--- src/rtl/mdu_issue_ctrl.sv ---
// Issue/sequencing controller between the ID/EX stage and the HI/LO multiply-divide unit.
// Optional build macro MDU_DIV0_TRAP_EN: DIV with a zero divisor is trapped (Err) instead of issued.
module mdu_issue_ctrl #(
  parameter int SETTLE_CYC = 1,
  parameter int TIMEOUT    = 64
) (
  input  logic        Clk,
  input  logic        Reset_n,
  input  logic        Op_Valid,
  output logic        Op_Ready,
  input  logic [2:0]  Op_Code,
  input  logic [31:0] Op_RS,
  input  logic [31:0] Op_RT,
  output logic        Rd_Valid,
  output logic [31:0] Rd_Data,
  output logic        Done,
  output logic        Err,
  output logic        MUL_Start,
  output logic [1:0]  MUL_SelMD,
  output logic        MUL_SelHL,
  output logic        MUL_Write,
  output logic [31:0] MUL_DA,
  output logic [31:0] MUL_DB,
  input  logic        MUL_Flag,
  input  logic [31:0] MUL_DC
);

  localparam logic [2:0] OP_MULT = 3'd0;
  localparam logic [2:0] OP_DIV  = 3'd1;
  localparam logic [2:0] OP_MFHI = 3'd2;
  localparam logic [2:0] OP_MFLO = 3'd3;
  localparam logic [2:0] OP_MTHI = 3'd4;
  localparam logic [2:0] OP_MTLO = 3'd5;

  // One counter serves both WAIT (timeout) and SETTLE; SETTLE_CYC <= 15 always fits in 4 bits.
  localparam int            CW          = (TIMEOUT > 15) ? $clog2(TIMEOUT + 1) : 4;
  localparam logic [CW-1:0] TIMEOUT_VAL = CW'(TIMEOUT);
  localparam logic [CW-1:0] SETTLE_LAST = CW'(SETTLE_CYC - 1);
  localparam logic [CW-1:0] CNT_MAX     = '1;

  typedef enum logic [2:0] {
    S_IDLE, S_ISSUE, S_WAIT, S_SETTLE, S_WRITE, S_READ, S_CAPTURE
  } state_t;

  state_t        state, state_nxt;
  logic [CW-1:0] cnt, cnt_nxt, cnt_inc;
  logic          accept, div_zero, timeout_hit;
  logic          start_nxt, write_nxt, done_nxt, err_nxt, rd_valid_nxt, selhl_nxt;
  logic [1:0]    selmd_nxt;
  logic [31:0]   da_nxt, db_nxt, rd_data_nxt;

  always_comb begin
    accept = Op_Valid & Op_Ready;
`ifdef MDU_DIV0_TRAP_EN
    div_zero = (Op_Code == OP_DIV) && (Op_RT == 32'd0);
`else
    div_zero = 1'b0;
`endif
    cnt_inc     = (cnt == CNT_MAX) ? cnt : cnt + CW'(1);
    timeout_hit = (TIMEOUT != 0) && (cnt_inc == TIMEOUT_VAL);

    // NOTE: every signal gets a default before the case, so no path can infer a latch.
    state_nxt    = state;
    cnt_nxt      = cnt;
    start_nxt    = 1'b0;
    write_nxt    = 1'b0;
    done_nxt     = 1'b0;
    err_nxt      = 1'b0;
    rd_valid_nxt = 1'b0;
    selmd_nxt    = MUL_SelMD;
    selhl_nxt    = MUL_SelHL;
    da_nxt       = MUL_DA;
    db_nxt       = MUL_DB;
    rd_data_nxt  = Rd_Data;

    // Outputs are registered from the next state, so each pulse lines up with the state it belongs to.
    case (state)
      S_IDLE: begin
        if (accept) begin
          case (Op_Code)
            OP_MULT, OP_DIV: begin
              if (div_zero) begin
                err_nxt = 1'b1;
              end else begin
                state_nxt = S_ISSUE;
                start_nxt = 1'b1;
                selmd_nxt = {1'b0, Op_Code[0]};
                da_nxt    = Op_RS;
                db_nxt    = Op_RT;
              end
            end
            OP_MFHI, OP_MFLO: begin
              state_nxt = S_READ;
              selhl_nxt = (Op_Code == OP_MFHI);
            end
            OP_MTHI, OP_MTLO: begin
              state_nxt = S_WRITE;
              write_nxt = 1'b1;
              selhl_nxt = (Op_Code == OP_MTHI);
              db_nxt    = Op_RS;
            end
            default: err_nxt = 1'b1;
          endcase
        end
      end
      // A flag left high by the previous op is only visible during ISSUE, which never samples it.
      S_ISSUE: begin
        state_nxt = S_WAIT;
        cnt_nxt   = '0;
      end
      S_WAIT: begin
        if (MUL_Flag) begin
          state_nxt = S_SETTLE;
          cnt_nxt   = '0;
        end else if (timeout_hit) begin
          state_nxt = S_IDLE;
          err_nxt   = 1'b1;
        end else begin
          cnt_nxt = cnt_inc;
        end
      end
      S_SETTLE: begin
        if (cnt == SETTLE_LAST) begin
          state_nxt = S_IDLE;
          done_nxt  = 1'b1;
        end else begin
          cnt_nxt = cnt_inc;
        end
      end
      S_WRITE: begin
        state_nxt = S_IDLE;
        done_nxt  = 1'b1;
      end
      S_READ:  state_nxt = S_CAPTURE;
      S_CAPTURE: begin
        state_nxt    = S_IDLE;
        rd_valid_nxt = 1'b1;
        rd_data_nxt  = MUL_DC;
      end
      default: state_nxt = S_IDLE;
    endcase
  end

  // NOTE: state and outputs update with non-blocking assignments so every register samples pre-edge values.
  always_ff @(posedge Clk) begin
    if (!Reset_n) begin
      state     <= S_IDLE;
      cnt       <= '0;
      Op_Ready  <= 1'b1;
      MUL_Start <= 1'b0;
      MUL_Write <= 1'b0;
      Done      <= 1'b0;
      Err       <= 1'b0;
      Rd_Valid  <= 1'b0;
      MUL_SelMD <= 2'b00;
      MUL_SelHL <= 1'b0;
      MUL_DA    <= '0;
      MUL_DB    <= '0;
      Rd_Data   <= '0;
    end else begin
      state     <= state_nxt;
      cnt       <= cnt_nxt;
      Op_Ready  <= (state_nxt == S_IDLE);
      MUL_Start <= start_nxt;
      MUL_Write <= write_nxt;
      Done      <= done_nxt;
      Err       <= err_nxt;
      Rd_Valid  <= rd_valid_nxt;
      MUL_SelMD <= selmd_nxt;
      MUL_SelHL <= selhl_nxt;
      MUL_DA    <= da_nxt;
      MUL_DB    <= db_nxt;
      Rd_Data   <= rd_data_nxt;
    end
  end

endmodule

--- config.mk ---
export PLATFORM = asap7
export DESIGN_NAME = mdu_issue_ctrl
export DESIGN_NICKNAME = d
export VERILOG_FILES = /design/src/rtl/mdu_issue_ctrl.sv
export SDC_FILE = /design/constraint.sdc
export NUM_CORES = 1
export LEC_CHECK = 0
export ABC_AREA = 1
export BUFFER_PORTS_ARGS = -buffer_cell BUFx2_ASAP7_75t_R
export CAP_MARGIN = 20
export CORE_MARGIN = 1.2
export CORE_UTILIZATION = 58
export CORNER = TC
export CTS_BUF_LIST = BUFx4_ASAP7_75t_R BUFx8_ASAP7_75t_R
export CTS_CLUSTER_SIZE = 24
export DETAILED_ROUTE_END_ITERATION = 6
export PLACE_DENSITY = 0.89
export SYNTH_ARGS = -nofsm -noshare
export SYNTH_HDL_FRONTEND = slang
export SYNTH_SLANG_ARGS = --single-unit
--- constraint.sdc ---
# times in ps, capacitances in fF
create_clock -name Clk -period 730 [get_ports Clk]
set_clock_uncertainty 20 [all_clocks]
set_input_delay 73 -clock Clk [delete_from_list [all_inputs] [get_ports Clk]]
set_output_delay 73 -clock Clk [all_outputs]
set_load 1 [all_outputs]
==> metrics.txt, run 1 <==
reg2reg end MUL_DB[24]$_SDFFE_PN0P_; row count 43; die area 203.9 µm²; Design Area, Final 102.7 µm²; CTS Sinks 114; Placer Congestion 0.5526; Worst EP arrival 502 ps; Max Slew Vio Count 0; H-Tree Depth 4; RSZ-0062 raised after global routing no; Top Usage Layer GRT M2; CTS tree built; Non-Filler Instances 1015; type of the worst setup path reg -> reg; vias per cell 6.597; fillers 666; area added between synthesis and finish 25.40%; Hold Slack 4.311 ps; crit-path cells AND3x2 > NAND2x2 > NOR2x2 > BUFx3 > AOI21x1 > OA21x2; Worst-Skew Late Latency 79 ps; crit-path max FO 37; die height 14.28 µm; worst slew pin tran 275.9 ps; hold path depth 2; vias in the first global route 6435; Worst path top cell family by delay simple AND/OR/NAND/NOR gates; Max transition margin 13.78%; DR WL/cell 1.854 µm; post-route ant nets 0; root buf cell BUFx4; total setup buffers inserted after CTS 0; startpoint types flop; Seq cells post-synth 114; Synth cell types 25; # diodes 0; status finished, final reports clean; CP peak stage delay 110 ps; final hold violation count 0; mean area per synthesized cell 0.1165 µm²; Final setup viols 0; commonest non-fill, non-tap cell in the layout BUFx2; Setup WS pre-CTS 254.5 ps; MaxCap Viol Count 0; final-stage net count 1019; R2R setup slack 271 ps; commonest non-fill, non-tap cells in the layout 238 x BUFx2, 151 x INVx1, 131 x OA21x2; fraction of layout cells with a size suffix above 1 46.07%; Setup WS post-layout 271.4 ps; M2 Use GR 23.10%; first-pass GRT wire length 3.047 mm; buffers plus inverters on the worst setup path 1; post-cts resize count 0; GRT overflow 0; minimum clock period 458.6 ps; CTS max path bufs 2; total negative slack 0 ps; largest net degree at the start of global routing 75; die width 14.28 µm; LEAKAGE 98.46 nW; Period Utilization, post-route 62.83%; hold_sp Op_Code[2]; clock-pin slew on the worst setup and hold paths 15 ps; max frequency 2180 MHz; synthesis warning total 1; number of I/O port buffers 206; Core ar. 137.3 µm²; hpwl dp 1.374 mm; initial drt markers 87; RR Startpoint state[0]$_SDFF_PN0_; Crit. End Element flop; DP Cell Count 951; CTS buffer count 17; VDD IR max 1.889 mV; sequential fraction of the synthesis area 40.61%; Total GRT Usage 11.32%; Total Wirelength 1.882 mm; net count after synthesis 806; vias 6696; M3 GRT Util 22.88%; Syn Inst Count 703; Simple-Gate Fraction of Synth Area 16.88%; PwrDens 5089 nW/µm²; synthesized area 81.87 µm²; worst hold endpoint MUL_Write$_SDFF_PN0_; main combinational cell family by area after synthesis compound AO/OA/AOI/OAI gates; worst path required time 773 ps; Compound-Gate Fraction of Synth Area 29.01%; Adder-Cell Fraction of Synth Area 0%; post-synthesis xor/xnor area fraction 0.5877%; DR pass1 iterations 3; worst min-delay path class in -> reg; dpl cell area 96.14 µm²; DR DRC count 0; hold buffers post-CTS 31; Starting Density 59.63%; critical path's slowest cell NOR2x2; Reg2Reg Depth 6; # IOs 208; GRT M4 Usage 4.188%
-- per-layer routing --
layer	wire, µm	up-vias	part of all wire (%)
M2	644	3396	34
M7	0	-	0
M4	202	141	11
M6	0	0	0
M3	919	510	49
M5	116	0	6.2
M1	-	2649	-
-- registers in the layout (all words and copies together), names as in the netlist --
register   flops
MUL_Write      1
cnt            7
MUL_Start      1
Err            1
state          3
MUL_DB        32
Op_Ready       1
Rd_Valid       1
Done           1
MUL_DA        32
MUL_SelMD      1
MUL_SelHL      1
Rd_Data       32
-- how the worst max path moves through the flow --
stage / from / to / slack [ps] / cells after the start
6_report: state[0]$_SDFF_PN0_ / MUL_DB[24]$_SDFFE_PN0P_ / 271 / 6
5_1_grt: state[0]$_SDFF_PN0_ / MUL_DB[23]$_SDFFE_PN0P_ / 252 / 6
4_1_cts: state[0]$_SDFF_PN0_ / MUL_DB[24]$_SDFFE_PN0P_ / 278 / 6
3_5_place_dp: Op_Code[1] / MUL_DA[9]$_SDFFE_PN0P_ / 254 / 5
3_3_place_gp: Op_Code[1] / MUL_DA[11]$_SDFFE_PN0P_ / 262 / 5
2_1_floorplan: Op_Code[1] / MUL_DB[1]$_SDFFE_PN0P_ / 450 / 8
-- synthesized netlist by cell type --
cell type	number	area (µm²)
INVx2	6	0.3499
OR3x1	33	2.887
NAND2x1	49	4.287
XOR2x2	3	0.4811
NOR3x1	1	0.1604
DFFHQNx1	114	33.24
OR2x2	2	0.1750
AO21x1	39	3.412
NOR2x2	2	0.2916
AOI211x1	1	0.1750
NAND3x1	3	0.4811
TIELOx1	1	0.04374
AND3x2	1	0.1021
OA21x2	131	13.37
AND3x1	39	3.412
AOI22x1	1	0.1458
AND2x2	6	0.5249
BUFx2	40	2.916
INVx1	152	6.648
OAI21x1	14	1.633
AOI21x1	43	5.016
AND4x1	1	0.1021
NOR2x1	11	0.9623
NAND2x2	3	0.4374
BUFx3	7	0.6124
-- cell type report --
cell class / count / area [µm²] / share of cell area, %
multi-input combinational: 383 / 38.05 / 37.07
inverter: 158 / 7.013 / 6.831
clock buffer: 20 / 3.426 / 3.338
timing repair buffer: 241 / 17.61 / 17.16
clock inverter: 12 / 0.7582 / 0.7385
sequential: 114 / 33.24 / 32.38
tap: 86 / 2.508 / 2.443
tie: 1 / 0.04374 / 0.04261
-- metrics by stage --
stage / utilization (%) / power (W)
after detailed placement: 70.02 / 0.0003574
after CTS: 74.72 / 0.0005228
after global routing: 74.77 / 0.0005374
after global placement: 70.02 / 0.0003556
final: 74.77 / 0.0005225
after floorplan: - / 0.0003232
-- logic make-up (layout without fill, tap and decap cells) --
family	after synthesis	after routing
DFF	114	114
xor gates and xnor gates	3	3
other	1	1
and+or+nand+nor	151	151
AOI/OAI and AO/OA	229	229
buffers and inverters	205	431
-- power breakdown --
group	switching, W	internal [W]
combinational	0.0000725	0.0000606
clock	0.0000735	0.0000943
sequential	0.00000603	0.000215
total	0.000152	0.000370
(Power assumes the default switching activity.)
==> run 2, diff against run 1 <==
==> config.mk (replaced) <==
export PLATFORM = asap7
export DESIGN_NAME = mdu_issue_ctrl
export DESIGN_NICKNAME = d
export VERILOG_FILES = /design/src/rtl/mdu_issue_ctrl.sv
export SDC_FILE = /design/constraint.sdc
export NUM_CORES = 1
export LEC_CHECK = 0
export ABC_AREA = 0
export BUFFER_PORTS_ARGS = -buffer_cell BUFx2_ASAP7_75t_R
export CAP_MARGIN = 20
export CORE_MARGIN = 1.2
export CORE_UTILIZATION = 47
export CORNER = TC
export CTS_BUF_LIST = BUFx4_ASAP7_75t_R BUFx8_ASAP7_75t_R
export CTS_CLUSTER_SIZE = 24
export DETAILED_ROUTE_END_ITERATION = 6
export PLACE_DENSITY = 0.79
export SYNTH_ARGS = -nofsm -noshare
export SYNTH_HDL_FRONTEND = slang
export SYNTH_SLANG_ARGS = --single-unit
==> constraint.sdc (replaced) <==
# times in ps, capacitances in fF
create_clock -name Clk -period 402 [get_ports Clk]
set_clock_uncertainty 20 [all_clocks]
set_input_delay 40.2 -clock Clk [delete_from_list [all_inputs] [get_ports Clk]]
set_output_delay 40.2 -clock Clk [all_outputs]
set_load 1 [all_outputs]
==> run 2 against run 1 <==
Compared with the run above:
- sequential power increased by 76%
- global-route usage shrank 0.72 points
- clock power grew 88%
- cell area increased by 0.94%
- maximum frequency rose by 20%
- hold slack improved by 0.36 ps
- area after synthesis down 8.9%
- via count is 1.4% higher
- routed wire length rose by 5.8%
- flip-flop and latch count unchanged
- clock-buffer cell count grew 2
- worst setup slack got worse by 250 ps
- critical endpoint is now MUL_DA[3]$_SDFFE_PN0P_
- largest cell class is now registers
==> metrics.txt, run 2 <==
status finished, final reports clean; startpoint types flop; Switch Pwr 0.0002272 W (+49%); Max Slew Vio Count 0 (unchanged); ranking of synthesized cells by area DFFHQNx1 45%, OA211x2 16%, NAND2x1 8.0%, INVx1 6.7%, BUFx2 4.5%; RSZ-0062 raised after global routing no; buffers plus inverters on the worst setup path 2 (+1); net count after synthesis 711 (-12%); type of the worst setup path reg -> reg; clock-pin slew on the worst setup and hold paths 14 ps (about the same); PwrDens 8520 nW/µm² (+67%); CP peak stage delay 76 ps (-35 ps); final-stage net count 1029 (+0.98%); Worst EP arrival 429 ps (-73 ps); total setup buffers inserted after CTS 0 (unchanged); Clk pwr share 35.8% (+3.7 points); DR WL/cell 1.931 µm (+4.1%); Total Wirelength 1.991 mm (+5.8%); Hold Slack 4.674 ps (+0.3636 ps); die width 15 µm (+5.0%); area fraction of the dominant cell type after synthesis 44.55% (+3.9 points); CTS buffer count 17 (unchanged); mean area per synthesized cell 0.1227 µm² (+5.4%); sequential fraction of the synthesis area 44.55% (+3.9 points); MaxCap Viol Count 0 (unchanged); H-Tree Depth 4 (unchanged); Starting Density 47.96% (-12 points); first-pass GRT wire length 3.123 mm (+2.5%); Non-Filler Instances 1031 (+1.6%); Total GRT Usage 10.59% (-0.72 points); vias in the first global route 6672 (+3.7%); Final setup viols 0 (unchanged); Period Utilization, post-route 94.79% (+32 points); crit-path max FO 97 (+160%); # diodes 0 (unchanged); part of the power in registers 44.2% (+1.8 points); worst slew pin tran 257.5 ps (-18.44 ps); area added between synthesis and finish 38.86%; post-route ant nets 0 (unchanged); Post-synth top cells 114 x DFFHQNx1, 114 x INVx1, 102 x OA211x2; CTS max path bufs 2 (unchanged); Placer Congestion 0.5778 (+4.6%); crit-path cells INVx1 > OR5x1 > BUFx6f > OR3x1 > OA211x2; largest net degree at the start of global routing 98 (+31%); hold buffers post-CTS 133 (+330%); DP Cell Count 865 (-9.0%); Synth Flop Type DFFHQNx1; initial drt markers 192 (+120%); worst min-delay path class in -> reg; die area 225.0 µm² (+10%); worst path required time 450 ps (-323 ps); Int Pwr 0.0006556 W (+77%); CTS Sinks 114 (unchanged); Core ar. 155.6 µm² (+13%); Seq cells post-synth 114 (unchanged); Switching Share 25.73% (-3.4 points); commonest non-fill, non-tap cells in the layout 340 x BUFx2, 114 x DFFHQNx1, 114 x INVx1; VDD IR max 3.376 mV (+79%); GRT overflow 0 (unchanged); final hold violation count 0 (unchanged); critical path's slowest cell DFFHQNx1; total negative slack 0 ps (unchanged); Largest regs MUL_DA: 32 flops, MUL_DB: 32 flops, Rd_Data: 32 flops; share of synthesized registers carrying an async set or reset 0% (unchanged); post-cts resize count 0 (unchanged); logic gate share of total power 19.9% (-5.6 points); area leader, netlist DFFHQNx1; root buf cell BUFx4; # IOs 208 (unchanged); LEAKAGE 99.50 nW (+1.1%); Crit. End Element flop; Max transition margin 19.54% (+5.8 points); vias 6793 (+1.4%); synthesized area 74.62 µm² (-8.9%); commonest non-fill, non-tap cell in the layout BUFx2; hpwl dp 1.316 mm (-4.2%); synthesis warning total 1 (unchanged); minimum clock period 381.1 ps (-77.56 ps); vias per cell 6.589 (-0.13%); number of I/O port buffers 206 (unchanged); Syn Inst Count 608 (-14%); DR DRC count 0 (unchanged); row count 46 (+7.0%); Synth cell types 28 (+12%); DR pass1 iterations 4 (+1); die height 15 µm (+5.0%); Worst-Skew Late Latency 76 ps (-3 ps); max frequency 2624 MHz (+20%); Worst path top cell family by delay simple AND/OR/NAND/NOR gates; CTS tree built; fraction of layout cells with a size suffix above 1 54.10% (+8.0 points)
==> run 2: cell count changes in the layout (fill, tap and decap cells not counted), sizes merged, moves of 16 or more <==
cell | previous run | this run
OA21 | 131 | 5
BUF | 261 | 372
OA211 | 0 | 102
INV | 170 | 125
AOI21 | 43 | 0
NAND2 | 52 | 68
==> run 2: kinds of logic after synthesis <==
kind of cell / count (synthesis) / share of synthesized area, %
other: 1 / 0.05862
flip-flops: 114 / 44.55
buffers and inverters: 166 / 11.92
AO/OA/AOI/OAI: 151 / 22.25
AND/OR/NAND/NOR: 176 / 21.22
==> run 2: worst reg2reg max path, stage by stage, from the launching register on <==
cell,delay (ps)
DFFHQNx1,76
INVx1,29
OR5x1,50
BUFx6f,36
OR3x1,127
OA211x2,36
==> run 2: final cells by class <==
cell class	count	area, µm²
fill	744	51.98
tie	1	0.04374
inverter	115	5.045
clock inverter	10	0.6853
timing repair buffer	350	25.78
tap	92	2.683
sequential	114	33.24
multi-input combinational	327	32.44
clock buffer	22	3.703
==> run 2: power groups by stage <==
stage	sequential [W]	clock [W]	combinational (W)
after detailed placement	0.000400	0	0.000151
after CTS	0.000390	0.000320	0.000174
final	0.000390	0.000316	0.000176
after floorplan	0.000397	0	0.000106
after global routing	0.000391	0.000331	0.000184
after global placement	0.000400	0	0.000150
==> run 2: path summary, 6_finish.rpt <==
check | startpoint | end | slack [ps] | cells after the start
setup / recovery | state[2]$_SDFF_PN0_ | MUL_DA[3]$_SDFFE_PN0P_ | 21 | 5
hold / removal | Op_Code[0] | MUL_SelHL$_SDFFE_PN0P_ | 5 | 4
setup reg to reg | state[2]$_SDFF_PN0_ | MUL_DA[3]$_SDFFE_PN0P_ | 21 | 5
hold reg to reg | cnt[3]$_SDFFE_PN0P_ | cnt[3]$_SDFFE_PN0P_ | 51 | 2
==> run 2: through the flow <==
stage | util [%] | power (W) | cell area (µm²) | worst slack (ps)
finish | 66.59 | 0.0008829 | 103.6 | 20.93
global route | 66.59 | 0.0009058 | 103.6 | 34.37
CTS | 66.55 | 0.0008836 | 103.5 | 63.18
detailed placement | 57.50 | 0.0005513 | 89.46 | 62.02
global placement | 57.50 | 0.0005497 | 89.46 | 68.25
floorplan | - | 0.0005031 | 74.62 | 96.95
==> run 2: per-layer routing <==
layer / share of wire (%) / GRT usage (%) / vias to the layer above / wire length (µm)
M7: 0 / 0 / - / 0
M6: 0 / 0 / 0 / 0
M5: 7.1 / 5.186 / 0 / 141
M4: 9.8 / 3.172 / 139 / 196
M3: 50 / 22.19 / 508 / 987
M2: 33 / 21.00 / 3480 / 665
M1: - / - / 2666 / -
==> run 3, diff against run 2 <==
--- a/config.mk
+++ b/config.mk
@@ -6,7 +6,7 @@
 export NUM_CORES = 1
 export LEC_CHECK = 0
 export ABC_AREA = 0
-export BUFFER_PORTS_ARGS = -buffer_cell BUFx2_ASAP7_75t_R
+export BUFFER_PORTS_ARGS = -buffer_cell BUFx4_ASAP7_75t_R
 export CAP_MARGIN = 20
 export CORE_MARGIN = 1.2
 export CORE_UTILIZATION = 47
==> run 3 against run 2 <==
Compared with the run above:
- flip-flop and latch count is the same
- clock-buffer cell count grew 1
- worst setup slack gained 26 ps
- first-iteration DRC count grew 5.7%
- routed wire length shrank 0.85%
- combinational power grew 11%
- maximum frequency grew 7.3%
- largest power group unchanged
==> metrics.txt, run 3 (same netlist as run 2, synthesis figures left out) <==
status finished, final reports clean; die height 15 µm (unchanged); total setup buffers inserted after CTS 0 (unchanged); die area 225.0 µm² (unchanged); CTS max path bufs 2 (unchanged); worst min-delay path class in -> reg; clock-pin slew on the worst setup and hold paths 15 ps (about the same); Crit. End Element flop; Worst-Skew Late Latency 76 ps (about the same); DP Cell Count 863 (-0.23%); GRT overflow 0 (unchanged); hpwl dp 1.367 mm (+3.9%); largest net degree at the start of global routing 98 (unchanged); area of the multi-input gates 32.44 µm² (unchanged); total negative slack 0 ps (unchanged); worst hold endpoint MUL_DB[0]$_SDFFE_PN0P_; Non-Filler Instances 1018 (-1.3%); minimum clock period 355.0 ps (-26.05 ps); Starting Density 47.96% (unchanged); # diodes 0 (unchanged); vias in the first global route 6167 (-7.6%); hold path depth 3 (-1); MaxCap Viol Count 0 (unchanged); # IOs 208 (unchanged); Placer Congestion 0.5787 (+0.16%); Final setup viols 0 (unchanged); CTS Sinks 114 (unchanged); first-pass GRT wire length 2.962 mm (-5.2%); LEAKAGE 113.1 nW (+14%); initial drt markers 203 (+5.7%); Core Util, Final 69.95% (+3.4 points); vias 6630 (-2.4%); register area 33.24 µm² (unchanged); R2R setup slack 47 ps (+26 ps); CTS tree built; area added between synthesis and finish 45.86%; crit-path max FO 97 (unchanged); fraction of layout cells with a size suffix above 1 53.46% (-0.64 points); startpoint types flop; final hold violation count 0 (unchanged); worst path required time 450 ps (about the same); H-Tree Depth 4 (unchanged); Largest regs MUL_DA: 32 flops, MUL_DB: 32 flops, Rd_Data: 32 flops; post-route ant nets 0 (unchanged); row count 46 (unchanged); DR WL/cell 1.939 µm (+0.41%); die width 15 µm (unchanged); number of I/O port buffers 206 (unchanged); post-cts resize count 0 (unchanged); CTS buffer count 17 (unchanged); worst slew pin tran 172.6 ps (-84.82 ps); Worst EP arrival 403 ps (-27 ps); dpl cell area 95.35 µm² (+6.6%); hold_sp Op_RT[0]; Period Utilization, post-route 88.31% (-6.5 points); commonest non-fill, non-tap cells in the layout 208 x BUFx4, 123 x BUFx2, 114 x DFFHQNx1, 114 x INVx1, 102 x OA211x2; PwrDens 8350 nW/µm² (-2.0%); RR Startpoint state[2]$_SDFF_PN0_; Total Wirelength 1.974 mm (-0.85%); commonest non-fill, non-tap cell in the layout BUFx4; DR pass1 iterations 4 (unchanged); Max Slew Vio Count 0 (unchanged); Total GRT Usage 10.12% (-0.47 points); DR DRC count 0 (unchanged); reg2reg end MUL_DA[31]$_SDFFE_PN0P_; vias per cell 6.513 (-1.2%); fillers 736 (-1.1%); root buf cell BUFx4; max frequency 2817 MHz (+7.3%); Reg2Reg Depth 5 (unchanged); final-stage net count 1016 (-1.3%); VDD IR max 3.038 mV (-10%); Design Area, Final 108.8 µm² (+5.0%); type of the worst setup path reg -> reg; Max transition margin 46.05% (+27 points); RSZ-0062 raised after global routing no; Core ar. 155.6 µm² (unchanged); Hold Slack 4.163 ps (-0.5110 ps)
==> run 3: per-layer routing <==
metal / global-route usage [%] / routed length (µm) / vias up
M4: 3.796 / 182 / 138
M6: 0 / 0 / 0
M2: 19.83 / 654 / 3407
M1: - / - / 2640
M7: 0 / 0 / -
M5: 4.879 / 131 / 0
M3: 20.89 / 1006 / 445
==> run 3: worst max-delay path: stages, from the launching register on <==
cell and delay (ps):
DFFHQNx1 76, INVx1 29, OR5x1 51, BUFx6f 49, OR3x1 47, OA211x2 36
==> run 3: per-stage QoR <==
step	worst slack, ps	total power, W
finish	46.98	0.0009088
global route	47.08	0.0009325
CTS	62.43	0.0009043
detailed placement	62.14	0.0005743
global placement	67.69	0.0005723
floorplan	96.95	0.0005031
==> run 3: power breakdown <==
part	switching, W	internal (W)
clock network	0.000132	0.000191
logic	0.0000784	0.000117
registers	0.0000145	0.000376
==> run 3: timing repair <==
| action | 4_1_cts | 5_1_grt |
|---|---|---|
| hold endpoints to repair | 57 | 44 |
| setup endpoints to repair | 0 | 0 |
| hold buffers | 79 | 44 |
==> run 3: final cells by class <==
class | instances | area share [%]
clock buffers | 23 | 3.563
clock inverters | 9 | 0.5894
inverters | 115 | 4.635
multi-input cells | 327 | 29.81
flip-flops and latches | 114 | 30.54
well taps | 92 | 2.465
tie cells | 1 | 0.04019
repair buffers | 337 | 28.36
==> run 3: worst max-delay path by stage <==
stage	cells after the start	slack, ps	to	from
after CTS	5	62	cnt[3]$_SDFFE_PN0P_	cnt[2]$_SDFFE_PN0P_
after floorplan	6	97	cnt[3]$_SDFFE_PN0P_	cnt[2]$_SDFFE_PN0P_
after global routing	5	47	MUL_DA[31]$_SDFFE_PN0P_	state[2]$_SDFF_PN0_
final	5	47	MUL_DA[31]$_SDFFE_PN0P_	state[2]$_SDFF_PN0_
after global placement	5	68	cnt[1]$_SDFFE_PN0P_	cnt[2]$_SDFFE_PN0P_
after detailed placement	5	62	cnt[1]$_SDFFE_PN0P_	cnt[2]$_SDFFE_PN0P_
